===== config.mk =====
export PLATFORM = asap7
export DESIGN_NAME = sprite_layer_renderer
export DESIGN_NICKNAME = d
export VERILOG_FILES = /design/src/rtl/sprite_pkg.sv /design/src/rtl/sprite_addr_gen.sv /design/src/rtl/sprite_layer_renderer.sv
export SDC_FILE = /design/constraint.sdc
export NUM_CORES = 1
export LEC_CHECK = 0
export ABC_AREA = 1
export BUFFER_PORTS_ARGS = -buffer_cell BUFx2_ASAP7_75t_R
export CORE_MARGIN = 1.5
export CORE_UTILIZATION = 40
export CORNER = BC
export CTS_CLUSTER_DIAMETER = 50
export DETAILED_ROUTE_END_ITERATION = 8
export GPL_TIMING_DRIVEN = 0
export PLACE_DENSITY = 0.6
export REMOVE_ABC_BUFFERS = 1
export SLEW_MARGIN = 20
export SYNTH_ARGS = -nofsm -noshare
export SYNTH_HDL_FRONTEND = slang
export SYNTH_SLANG_ARGS = --single-unit
export TNS_END_PERCENT = 100

===== constraint.sdc =====
# times in ps, capacitances in fF
create_clock -name vga_clk -period 770 [get_ports vga_clk]
set_clock_uncertainty 15 [all_clocks]
set_input_delay 77 -clock vga_clk [delete_from_list [all_inputs] [get_ports vga_clk]]
set_output_delay 77 -clock vga_clk [all_outputs]
set_load 1 [all_outputs]

===== src/rtl/sprite_pkg.sv =====
// Shared types for the sprite layer: scale encoding, pipeline latency and scale clamping.
package sprite_pkg;

   typedef enum logic [1:0] {
      SCALE_1X = 2'd0,
      SCALE_2X = 2'd1,
      SCALE_4X = 2'd2
   } scale_e;

   localparam int SPRITE_LATENCY = 3;

   // Code 3 has no 8x mode behind it, so it folds onto 4x.
   function automatic scale_e clamp_scale(input logic [1:0] scale_log2);
      return scale_log2[1] ? SCALE_4X : scale_e'(scale_log2);
   endfunction

endpackage


===== src/rtl/sprite_addr_gen.sv =====
// Combinational S0 geometry: box hit test, texel column/row with optional mirror, ROM address.
module sprite_addr_gen
   import sprite_pkg::*;
#(
   parameter int  COORD_W = 10,
   parameter int  SPR_W   = 32,
   parameter int  SPR_H   = 32,
   localparam int COL_W   = $clog2(SPR_W),
   localparam int ROW_W   = $clog2(SPR_H)
) (
   input  logic [COORD_W-1:0]     draw_x,
   input  logic [COORD_W-1:0]     draw_y,
   input  logic [COORD_W-1:0]     sh_x,
   input  logic [COORD_W-1:0]     sh_y,
   input  scale_e                 sh_s,
   input  logic                   sh_f,
   output logic                   hit,
   output logic [COL_W+ROW_W-1:0] addr
);

   logic [COORD_W:0] dx, dy;
   logic [COORD_W:0] dx_sh, dy_sh;
   logic [COL_W-1:0] col;
   logic [ROW_W-1:0] row;
   logic             in_x, in_y;

   // NOTE: every variable is assigned unconditionally before any if, so no latch is inferred.
   always_comb begin
      dx    = {1'b0, draw_x} - {1'b0, sh_x};
      dy    = {1'b0, draw_y} - {1'b0, sh_y};
      dx_sh = dx >> sh_s;
      dy_sh = dy >> sh_s;
      // dx < SPR_W<<s is the same test as (dx>>s) < SPR_W, and the shifted form cannot overflow.
      in_x  = (draw_x >= sh_x) && (dx_sh[COORD_W:COL_W] == '0);
      in_y  = (draw_y >= sh_y) && (dy_sh[COORD_W:ROW_W] == '0);
      hit   = in_x && in_y;
      col   = dx_sh[COL_W-1:0];
      row   = dy_sh[ROW_W-1:0];
      if (sh_f) begin
         col = ~col;
      end
      addr  = hit ? {row, col} : '0;
   end

endmodule


===== src/rtl/sprite_layer_renderer.sv =====
// Three-stage sprite layer: S0 address, S1 ROM read, S2 palette/transparency to registered RGB.
// Optional mirror support is compiled in with `define SPRITE_FLIP_EN.
module sprite_layer_renderer
   import sprite_pkg::*;
#(
   parameter int               COORD_W   = 10,
   parameter int               SPR_W     = 32,
   parameter int               SPR_H     = 32,
   parameter int               IDX_W     = 4,
   parameter logic [IDX_W-1:0] TRANS_IDX = '0,
   localparam int              ADDR_W    = $clog2(SPR_W*SPR_H)
) (
   input  logic               vga_clk,
   input  logic               reset_n,
   input  logic [COORD_W-1:0] DrawX,
   input  logic [COORD_W-1:0] DrawY,
   input  logic               blank,
   input  logic               frame_start,
   input  logic [COORD_W-1:0] pos_x,
   input  logic [COORD_W-1:0] pos_y,
   input  logic [1:0]         scale_log2,
   input  logic               flip_h,
   output logic [ADDR_W-1:0]  rom_address,
   input  logic [IDX_W-1:0]   rom_q,
   output logic [IDX_W-1:0]   pal_index,
   input  logic [3:0]         pal_red,
   input  logic [3:0]         pal_green,
   input  logic [3:0]         pal_blue,
   output logic [3:0]         red,
   output logic [3:0]         green,
   output logic [3:0]         blue,
   output logic               sprite_on
);

   logic [COORD_W-1:0]        sh_x_q, sh_x_d;
   logic [COORD_W-1:0]        sh_y_q, sh_y_d;
   scale_e                    sh_s_q, sh_s_d;
   logic                      sh_f;
   logic                      s0_hit;
   logic [ADDR_W-1:0]         s0_addr;
   logic [ADDR_W-1:0]         rom_addr_q;
   logic [SPRITE_LATENCY-2:0] vld_q;
   logic                      opaque;
   logic [11:0]               rgb_q, rgb_d;
   logic                      sprite_on_q;

`ifdef SPRITE_FLIP_EN
   logic sh_f_q;

   always_ff @(posedge vga_clk or negedge reset_n) begin
      if (!reset_n) begin
         sh_f_q <= 1'b0;
      end else if (frame_start) begin
         sh_f_q <= flip_h;
      end
   end

   assign sh_f = sh_f_q;
`else
   logic unused_flip;

   assign unused_flip = flip_h;
   assign sh_f        = 1'b0;
`endif

   sprite_addr_gen #(
      .COORD_W (COORD_W),
      .SPR_W   (SPR_W),
      .SPR_H   (SPR_H)
   ) u_addr_gen (
      .draw_x (DrawX),
      .draw_y (DrawY),
      .sh_x   (sh_x_q),
      .sh_y   (sh_y_q),
      .sh_s   (sh_s_q),
      .sh_f   (sh_f),
      .hit    (s0_hit),
      .addr   (s0_addr)
   );

   always_comb begin
      sh_x_d = sh_x_q;
      sh_y_d = sh_y_q;
      sh_s_d = sh_s_q;
      if (frame_start) begin
         sh_x_d = pos_x;
         sh_y_d = pos_y;
         sh_s_d = clamp_scale(scale_log2);
      end
      opaque = vld_q[SPRITE_LATENCY-2] && (rom_q != TRANS_IDX);
      rgb_d  = opaque ? {pal_red, pal_green, pal_blue} : 12'h000;
   end

   // Shadows update on the same edge that consumes them, so a pixel alongside frame_start sees the old frame.
   always_ff @(posedge vga_clk or negedge reset_n) begin
      if (!reset_n) begin
         sh_x_q      <= '0;
         sh_y_q      <= '0;
         sh_s_q      <= SCALE_1X;
         rom_addr_q  <= '0;
         vld_q       <= '0;
         rgb_q       <= '0;
         sprite_on_q <= 1'b0;
      end else begin
         // NOTE: non-blocking assignments let each stage capture the previous stage's pre-edge value.
         sh_x_q      <= sh_x_d;
         sh_y_q      <= sh_y_d;
         sh_s_q      <= sh_s_d;
         rom_addr_q  <= s0_addr;
         vld_q       <= {vld_q[SPRITE_LATENCY-3:0], s0_hit & blank};
         rgb_q       <= rgb_d;
         sprite_on_q <= opaque;
      end
   end

   assign rom_address = rom_addr_q;
   assign pal_index   = rom_q;
   assign red         = rgb_q[11:8];
   assign green       = rgb_q[7:4];
   assign blue        = rgb_q[3:0];
   assign sprite_on   = sprite_on_q;

endmodule

==> metrics.yaml, run 1 <==
fmax_ghz: 2.96
std_cell_rows: 42
syn_to_final_growth_pct: 18.9
synth_top_area_cell: "DFFASRHQNx1"
synth_top_area_share: 0.334
cts_setup_buffers: 0
async_flop_share: 1.00
cp-end-kind: "flop"
ctsResizeCount: 0
wl_per_cell_um: 1.47
cts_root_buffer: "BUFx4"
tns_ps: 0
design.core.area_sq_um: 130
critical_path_arrival_ps: 360
vdd_ir_drop_max_mv: 0.966
grt_max_degree: 48
syn_area_sq_um: 53.4
min_path_type: "flop to flop"
yosysWarnings: 1
clock_latency_ps: 45
first_global_vias: 3291
grt_pass1_wl_um: 1490
multiInputGateArea_sq_um: 31.4
final_cells: 595
place.detailed.instances: 587
vias: 3329
fin_nets: 575
clockBufferDepth: 2
critPathKind: "flop to flop"
pwr-share-comb: 0.484
swShare: 0.430
start_kind: "flop"
die_area_sq_um: 212
slew_headroom: 0.488
fin_crit_ps: 338
viasPerCell: 5.59
cts_tree: "built"
die_y_um: 14.6
setup_violations: 0
drive_gt1_frac: 0.356
drt_wl_total_um: 872
powerDensity_nw_per_um2: 4010
numCtsBuffers: 5
reg2reg_depth: 11
synth_cell_types: 29
ys_seq_elements: 47
place.gp.congestion: 0.535
grt-ovfl-total: 0
ctsHoldBuffers: 0
cap_violations: 0
postSynthAreaPerCell_sq_um: 0.138
slew_viol_final: 0
hold_violations: 0
top_level_ports: 90
netlist_top_cells_area: "DFFASRHQNx1, NOR2x1, XOR2x2, NAND2x1, AOI21x1"
start_util: 0.409
route.antenna.remaining_nets: 0
fillerInstances: 714
worst_pin_slew_ps: 164
status: "completed"
dpl.hpwl_um: 735
num_antenna_cells: 0
netlist_instances: 386
synth_seq_area_share: 0.334
power_frac_seq: 0.286
drcViolationCount: 0
p_leak_nw: 31.1
path_max_fanout: 6
io_buffers: 88
required_ps: 792
detailedRoute.firstIterationViolations: 77
yosys_most_used_dff: "DFFASRHQNx1"
clock-sinks: 47
whs_path_depth: 1
die_w_um: 14.6
cts.clk_slew.worst_paths_ps: 20
power.net_switching_w: 0.000109
power_frac_clock: 0.230
internal_power_w: 0.000145
grt.total_usage: 0.0532
final-seq-area_sq_um: 17.8
grt_setup_unrepaired: "no"
htree_num_levels: 2
dr.pass1.iters: 2
period_share: 0.438
==> Yosys cell counts, types with 4 or more instances <==
cell         count
AOI21x1         28
BUFx2           10
NOR2x1          52
XOR2x2          22
NOR2x2           5
NOR3x2          11
OA21x2           6
AO21x1          34
NAND2x1         38
OAI21x1         22
OAI22x1          4
AND2x2          25
INVx1           47
XNOR2x2          8
DFFASRHQNx1     47
==> layer usage <==
metal,share of wire,wire length [um],GRT usage,vias to the layer above
M1,-,-,-,1391
M2,0.43,371,0.125,1758
M3,0.41,355,0.0898,138
M4,0.091,79,0.0209,42
M5,0.075,65,0.0281,0
M6,0,0,0,0
M7,0,0,0,-
==> path summary, 6_finish.rpt <==
check	from	end	slack (ps)
max in group asynchronous	reset_n	rom_address[9]	661
min in group asynchronous	reset_n	sh_y_q[5]	41
worst max register to register	sh_y_q[1]	vld_q[0]	432
worst max-delay path	sh_y_q[1]	vld_q[0]	432
worst min register to register	vld_q[0]	vld_q[1]	15
worst min-delay path	vld_q[0]	vld_q[1]	15
==> logic make-up after synthesis <==
family	after synthesis	share of synthesized area
other	1	0.000819
buffers and inverters	67	0.0773
flip-flops	47	0.334
AND/OR/NAND/NOR	140	0.289
AO/OA/AOI/OAI	95	0.190
adder cells (fa/ha/maj)	4	0.0126
XOR/XNOR	32	0.0966
==> final cells by class <==
type                       instances  area share
inverter                          49      0.0342
sequential                        47       0.281
tie                               47      0.0324
timing repair buffer              89       0.105
multi-input combinational        271       0.495
clock buffer                       6      0.0117
tap                               84      0.0386
clock inverter                     2     0.00276
==> metrics by stage <==
| step | utilization | total power (W) | hold slack [ps] | setup WS (ps) | cell area (sq um) |
|---|---|---|---|---|---|
| 6_report | 0.487 | 0.000254 | 15.5 | 432 | 63.5 |
| 5_1_grt | 0.487 | 0.000266 | 17.4 | 414 | 63.5 |
| 4_1_cts | 0.487 | 0.000257 | 16.5 | 431 | 63.5 |
| 3_3_place_gp | 0.478 | 0.000197 | 15.9 | 385 | 62.3 |
| 2_1_floorplan | - | 0.000177 | 15.8 | 421 | 53.5 |
| 3_5_place_dp | 0.480 | 0.000199 | 16.6 | 400 | 62.6 |
==> power by group through the flow <==
| stage | clock network [W] | logic, W | registers (W) |
|---|---|---|---|
| final | 0.0000585 | 0.000123 | 0.0000727 |
| after global routing | 0.0000630 | 0.000130 | 0.0000733 |
| after CTS | 0.0000605 | 0.000124 | 0.0000728 |
| after detailed placement | 0 | 0.000124 | 0.0000747 |
| after global placement | 0 | 0.000122 | 0.0000747 |
| after floorplan | 0 | 0.000103 | 0.0000739 |
==> critical path, cell delays in order, from the launching register on <==
cell,delay (ps)
DFFASRHQNx1,60
INVx1,19
FAx1,30
NAND2x1,19
AOI21x1,12
AOI21x1,17
XOR2x2,25
OAI21x1,13
NOR3x1,20
AOI21x1,50
BUFx12,39
NOR3x2,9
==> registers in the layout, summed over array words and instances (netlist names) <==
register	flops
rgb_q	12
rom_address	10
sh_s_q	2
sh_x_q	10
sh_y_q	10
sprite_on	1
vld_q	2
==> cell usage in the layout, fill, tap and decap left out <==
cell type and n:
AND2x2 25, AND3x1 1, AO21x1 34, AO22x1 1, AOI21x1 28, BUFx12 2
BUFx2 88, BUFx4 5, DFFASRHQNx1 47, FAx1 2, INVx1 47, INVx2 2
INVx3 1, INVx5 1, MAJx2 2, NAND2x1 38, NAND2x2 3, NAND3x1 2
NAND3x2 1, NOR2x1 52, NOR2x2 5, NOR3x1 2, NOR3x2 11, OA21x2 6
OAI21x1 22, OAI22x1 4, TIEHIx1 47, XNOR2x1 2, XNOR2x2 8, XOR2x2 22
(Power assumes the default switching activity.)
==> run 2: changes to the inputs <==
- PLACE_DENSITY: 0.6 -> 0.62
- clock period: 770 -> 310 ps (I/O delays scaled with it)
==> run 2 against run 1 <==
Compared with the run above:
- fmax is 14% higher
- critical path depth stayed put
- sequential power grew 150%
- global-route usage is 0.25 points higher
- critical path type unchanged
- via count is 9.2% higher
- die area did not move
- total power rose to 2.5 times the previous value
- clock power grew 120%
- clock-buffer cell count down 1
==> metrics.yaml, run 2 (synthesis results as in run 1) <==
slew_viol_final: 0
status: "completed"
first_global_vias: 3550
grt_pass1_wl_um: 1570
dpl.hpwl_um: 739
wl_m2_um: 385
regMostFlops: "rgb_q"
fmax_ghz: 3.39
wl_m3_um: 405
start_kind: "flop"
std_cell_rows: 42
final_cell_mix: "BUFx2, NOR2x1, DFFASRHQNx1, TIEHIx1, INVx1"
drcViolationCount: 0
cap_violations: 0
largest_reg_flops: 12
hold_violations: 0
io_buffers: 88
grt_setup_unrepaired: "no"
fillerInstances: 726
fin_ws_ps: 14.9
clockBufferDepth: 2
powerDensity_nw_per_um2: 9230
die_y_um: 14.6
vias: 3635
top_level_ports: 90
drive_gt1_frac: 0.445
clock-sinks: 47
min_path_type: "primary input to flop"
htree_num_levels: 2
path_max_fanout: 5
route.antenna.remaining_nets: 0
slowest_delay_ps: 55
place_ws_ps: 3.09
start_util: 0.409
die_w_um: 14.6
drt_wl_total_um: 931
wl_per_cell_um: 1.38
critPathKind: "flop to flop"
whs_ps: 2.90
critical_path_arrival_ps: 319
cts_tree: "built"
crit_chain: "NOR2x1 -> FAx1 -> NAND2x1 -> AOI21x1 -> AOI21x1 -> XOR2x2 -> OAI21x1 -> NOR3x1 -> AOI21x1 -> BUFx10 -> NOR3x2"
period_share: 0.952
fin_crit_ps: 295
slowest_stage: "DFFASRHQNx1"
required_ps: 334
clock_latency_ps: 45
die_area_sq_um: 212
slew_headroom: 0.485
dr.pass1.iters: 3
grt.total_usage: 0.0557
viasPerCell: 5.39
path_common_cell: "AOI21x1"
setup_violations: 0
cp-end-kind: "flop"
cts_root_buffer: "BUFx4"
post-route-util: 0.533
grt_max_degree: 48
cts.clk_slew.worst_paths_ps: 24
highest_layer: "M5"
place.gp.congestion: 0.526
wl_m4_um: 79
num_antenna_cells: 0
fin_nets: 655
numCtsBuffers: 5
vdd_ir_drop_max_mv: 2.47
tns_ps: 0
detailedRoute.firstIterationViolations: 61
final_common_cell: "BUFx2"
design.core.area_sq_um: 130
grt-ovfl-total: 0
syn_to_final_growth_pct: 30.2
worst_pin_slew_ps: 165
p_leak_nw: 35.4
## run 2: power breakdown
group / switching [W] / internal (W)
clock: 0.0000842 / 0.0000463
combinational: 0.000178 / 0.000154
sequential: 0.0000198 / 0.000160
## run 2: per-stage QoR
| stage | instance area, sq um | total power (W) | instances |
|---|---|---|---|
| finish | 69.5 | 0.000642 | 675 |
| CTS | 69.2 | 0.000647 | 671 |
| floorplan | 53.5 | 0.000440 | 414 |
| detailed placement | 62.7 | 0.000496 | 588 |
| global route | 69.5 | 0.000672 | 675 |
| global placement | 62.3 | 0.000488 | 586 |
## run 2: final timing paths
path	from	end	slack [ps]	depth (start not counted)
max reg2reg	sh_y_q[0]	rom_address[1]	15	11
min reg2reg	vld_q[0]	vld_q[1]	16	1
max	sh_y_q[0]	rom_address[1]	15	11
min in group asynchronous	reset_n	sh_y_q[5]	7	2
max in group asynchronous	reset_n	sh_x_q[1]	234	2
min	pos_x[9]	sh_x_q[9]	3	4
## run 2: repair_timing
item,CTS,global route
hold buffers,71,1
setup buffers,4,3
pin swaps,1,0
endpoints found under the hold margin,35,3
resized for setup,0,1
endpoints found under the setup margin,1,10
## run 2: layout make-up
| class | instances | area [sq um] | area share |
|---|---|---|---|
| tap | 84 | 2.45 | 0.0352 |
| clock inverter | 3 | 0.277 | 0.00398 |
| sequential | 47 | 17.8 | 0.256 |
| tie | 47 | 2.06 | 0.0296 |
| multi-input combinational | 271 | 31.4 | 0.452 |
| clock buffer | 5 | 0.510 | 0.00734 |
| timing repair buffer | 169 | 12.8 | 0.184 |
| inverter | 49 | 2.19 | 0.0315 |
## run 2: metal layers
metal  vias to the layer above  track usage
M7                           -            0
M5                           0       0.0272
M4                          37       0.0208
M1                        1549            -
M3                         123       0.0993
M2                        1926        0.127
M6                           0            0
## run 2: critical path: cells and delay by family (launching register included)
family / cells / cell delay, ps
AO/OA/AOI/OAI: 4 / 65
XOR/XNOR: 1 / 24
adder cells (fa/ha/maj): 1 / 30
buffers and inverters: 1 / 28
flip-flops: 1 / 55
AND/OR/NAND/NOR: 4 / 68
==> run 3: changes to the inputs <==
- ABC_AREA: 1 -> default
- PLACE_DENSITY: 0.62 -> 0.63
==> run 3 against run 2 <==
Compared with the run above:
- the flow now finishes with violations (negative hold slack)
- wire length up 10%
- final cell count down 4.6%
- clock power about the same
- sequential share of layout area up 1.6 points
- critical path depth down 2
- die area down 5.1%
- total power down 6.9%
- critical path type unchanged
==> metrics.yaml, run 3 <==
status: "finished with violations"
violations: "negative hold slack"
min_path_type: "primary input to asynchronous set/reset pin"
hold_violations: 9
setup_violations: 0
first_global_vias: 3937
powerDensity_nw_per_um2: 9140
clock_latency_ps: 46
netlist_top_cells_area: "DFFASRHQNx1, XOR2x2, AO21x1, OA211x2, NOR2x1"
tns_ps: 0
yosys_most_used_dff: "DFFASRHQNx1"
wl_m2_um: 396
fmax_ghz: 3.39
crit_path_end: "rom_address[3]"
numCtsBuffers: 5
std_cell_rows: 40
synth_commonest_cells: "DFFASRHQNx1, AO21x1, INVx1"
cts_root_buffer: "BUFx4"
reg2reg_from: "sh_y_q[1]"
critical-path-top-delay-family: "simple AND/OR/NAND/NOR gates"
grt_setup_unrepaired: "no"
clock-sinks: 47
netlist_instances: 370
swShare: 0.383
design.core.area_sq_um: 120
post-route-util: 0.544
dr.pass1.iters: 3
synth_compound_area_frac: 0.218
cts.clk_slew.worst_paths_ps: 24
num_antenna_cells: 0
yosysWarnings: 1
power_frac_clock: 0.220
synth_top_area_share: 0.356
place.gp.congestion: 0.507
multiInputGateArea_sq_um: 28.9
crit_chain: "INVx1 -> FAx1 -> AO21x1 -> AO221x1 -> AND5x1 -> OR4x1 -> AND2x2 -> AND5x2 -> AND4x1"
synth_cell_types: 42
synthAdderAreaFrac: 0.0213
die_w_um: 14.2
rrSetupSlack_ps: 15
path_buf_inv: 1
wl_per_cell_um: 1.60
fin_crit_ps: 295
vdd_ir_drop_max_mv: 4.01
reg2reg_depth: 9
synth_seq_area_share: 0.356
start_util: 0.416
critical_path_arrival_ps: 312
postSynthAreaPerCell_sq_um: 0.135
power.net_switching_w: 0.000229
wl_m3_um: 488
yosysMostFrequentCell: "DFFASRHQNx1"
grt-ovfl-total: 0
cap_violations: 0
worst_pin_slew_ps: 167
drive_gt1_frac: 0.502
drcViolationCount: 0
synth_top_area_cell: "DFFASRHQNx1"
syn_area_sq_um: 50.0
async_flop_share: 1.00
fin_nets: 628
drt_wl_total_um: 1030
slowest_stage: "DFFASRHQNx1"
vias: 3945
slowest_delay_ps: 49
route.antenna.remaining_nets: 0
final_cell_mix: "BUFx2, DFFASRHQNx1, TIEHIx1"
io_buffers: 88
slew_headroom: 0.480
internal_power_w: 0.000369
grt.total_usage: 0.0634
crit_start: "sh_y_q[1]"
power_frac_seq: 0.301
die_y_um: 14.2
dpl.hpwl_um: 746
ys_seq_elements: 47
viasPerCell: 6.13
start_kind: "flop"
critical_path_depth: 9
grt_max_degree: 48
pwr-share-comb: 0.479
top_level_ports: 90
slew_viol_final: 0
clockBufferDepth: 2
p_leak_nw: 35.1
die_area_sq_um: 201
reg2reg_to: "rom_address[3]"
critPathKind: "flop to flop"
largest_reg_flops: 12
regMostFlops: "rgb_q"
path_max_fanout: 11
grt_pass1_wl_um: 1700
period_share: 0.953
cp-end-kind: "flop"
cts_tree: "built"
fillerInstances: 685
final_common_cell: "BUFx2"
htree_num_levels: 2
syn_to_final_growth_pct: 30.7
required_ps: 327
detailedRoute.firstIterationViolations: 95
final-seq-area_sq_um: 17.8
wl_m4_um: 70
synth_comb_area_leader: "simple AND/OR/NAND/NOR gates"
whs_ps: -3.52
synth_xor_area_frac: 0.0968
synth-simple-area-share: 0.238
-- run 3: changes by cell type after synthesis, moves of 6 or more --
cell     previous run  this run
NAND2x1            38        10
AOI21x1            28         1
NOR2x1             52        29
OA211x2             0        22
AND3x1              1        22
OAI21x1            22         5
INVx1              47        35
OR2x2               0        12
NOR3x2             11         0
OR4x1               0        11
AND4x1              0         6
OR3x1               0         6
-- run 3: logic make-up after synthesis --
group / count (synthesis)
flops: 47
xor+xnor: 30
other cells: 1
simple gates: 129
fa+ha+maj: 7
buf+inv: 58
compound gates: 98
-- run 3: timing repair --
item	4_1_cts	5_1_grt
gates cloned	0	0
resized for setup	1	1
endpoints found under the setup margin	11	10
setup buffers	3	1
hold endpoints to repair	35	4
hold buffers	66	4
-- run 3: how the worst min path moves through the flow --
stage,slack [ps],endpoint
after floorplan,-0.9,rgb_q[0]
after global placement,17,vld_q[1]
after global routing,0.005,rgb_q[8]
after CTS,0.005,rgb_q[4]
final,-4,sh_x_q[6]
after detailed placement,16,vld_q[1]
-- run 3: cell type report --
class,count,area share
Clock buffer,5,0.00781
Clock inverter,3,0.00424
Inverter,36,0.0245
Multi-Input combinational cell,264,0.442
Sequential cell,47,0.273
Tap cell,80,0.0357
Tie cell,47,0.0315
Timing Repair Buffer,162,0.182
-- run 3: power by group through the flow --
stage | clock network (W) | registers (W) | logic [W]
floorplan | 0 | 0.000183 | 0.000215
global placement | 0 | 0.000186 | 0.000260
detailed placement | 0 | 0.000186 | 0.000262
CTS | 0.000135 | 0.000181 | 0.000283
global route | 0.000141 | 0.000181 | 0.000300
finish | 0.000132 | 0.000180 | 0.000286
-- run 3: metrics by stage --
step           power [W]  instances  setup slack, ps  cell area (sq um)
2_1_floorplan   0.000398        394             10.1               50.2
3_3_place_gp    0.000446        562            -14.9               58.9
3_5_place_dp    0.000448        562            -16.4               58.9
4_1_cts         0.000599        639             3.85               64.8
5_1_grt         0.000623        644             4.48               65.4
6_report        0.000598        644             14.6               65.4
-- run 3: per-layer routing --
layer,GRT usage,vias to the layer above,part of all wire
M6,0,0,0
M3,0.130,167,0.47
M4,0.0202,56,0.068
M1,-,1617,-
M5,0.0272,0,0.070
M2,0.132,2105,0.39
M7,0,-,0
-- run 3: worst register-to-register path, stage delays in order, from the launching register on --
cell	delay, ps
DFFASRHQNx1	49
INVx1	15
FAx1	26
AO21x1	18
AO221x1	30
AND5x1	33
OR4x1	13
AND2x2	15
AND5x2	39
AND4x1	28
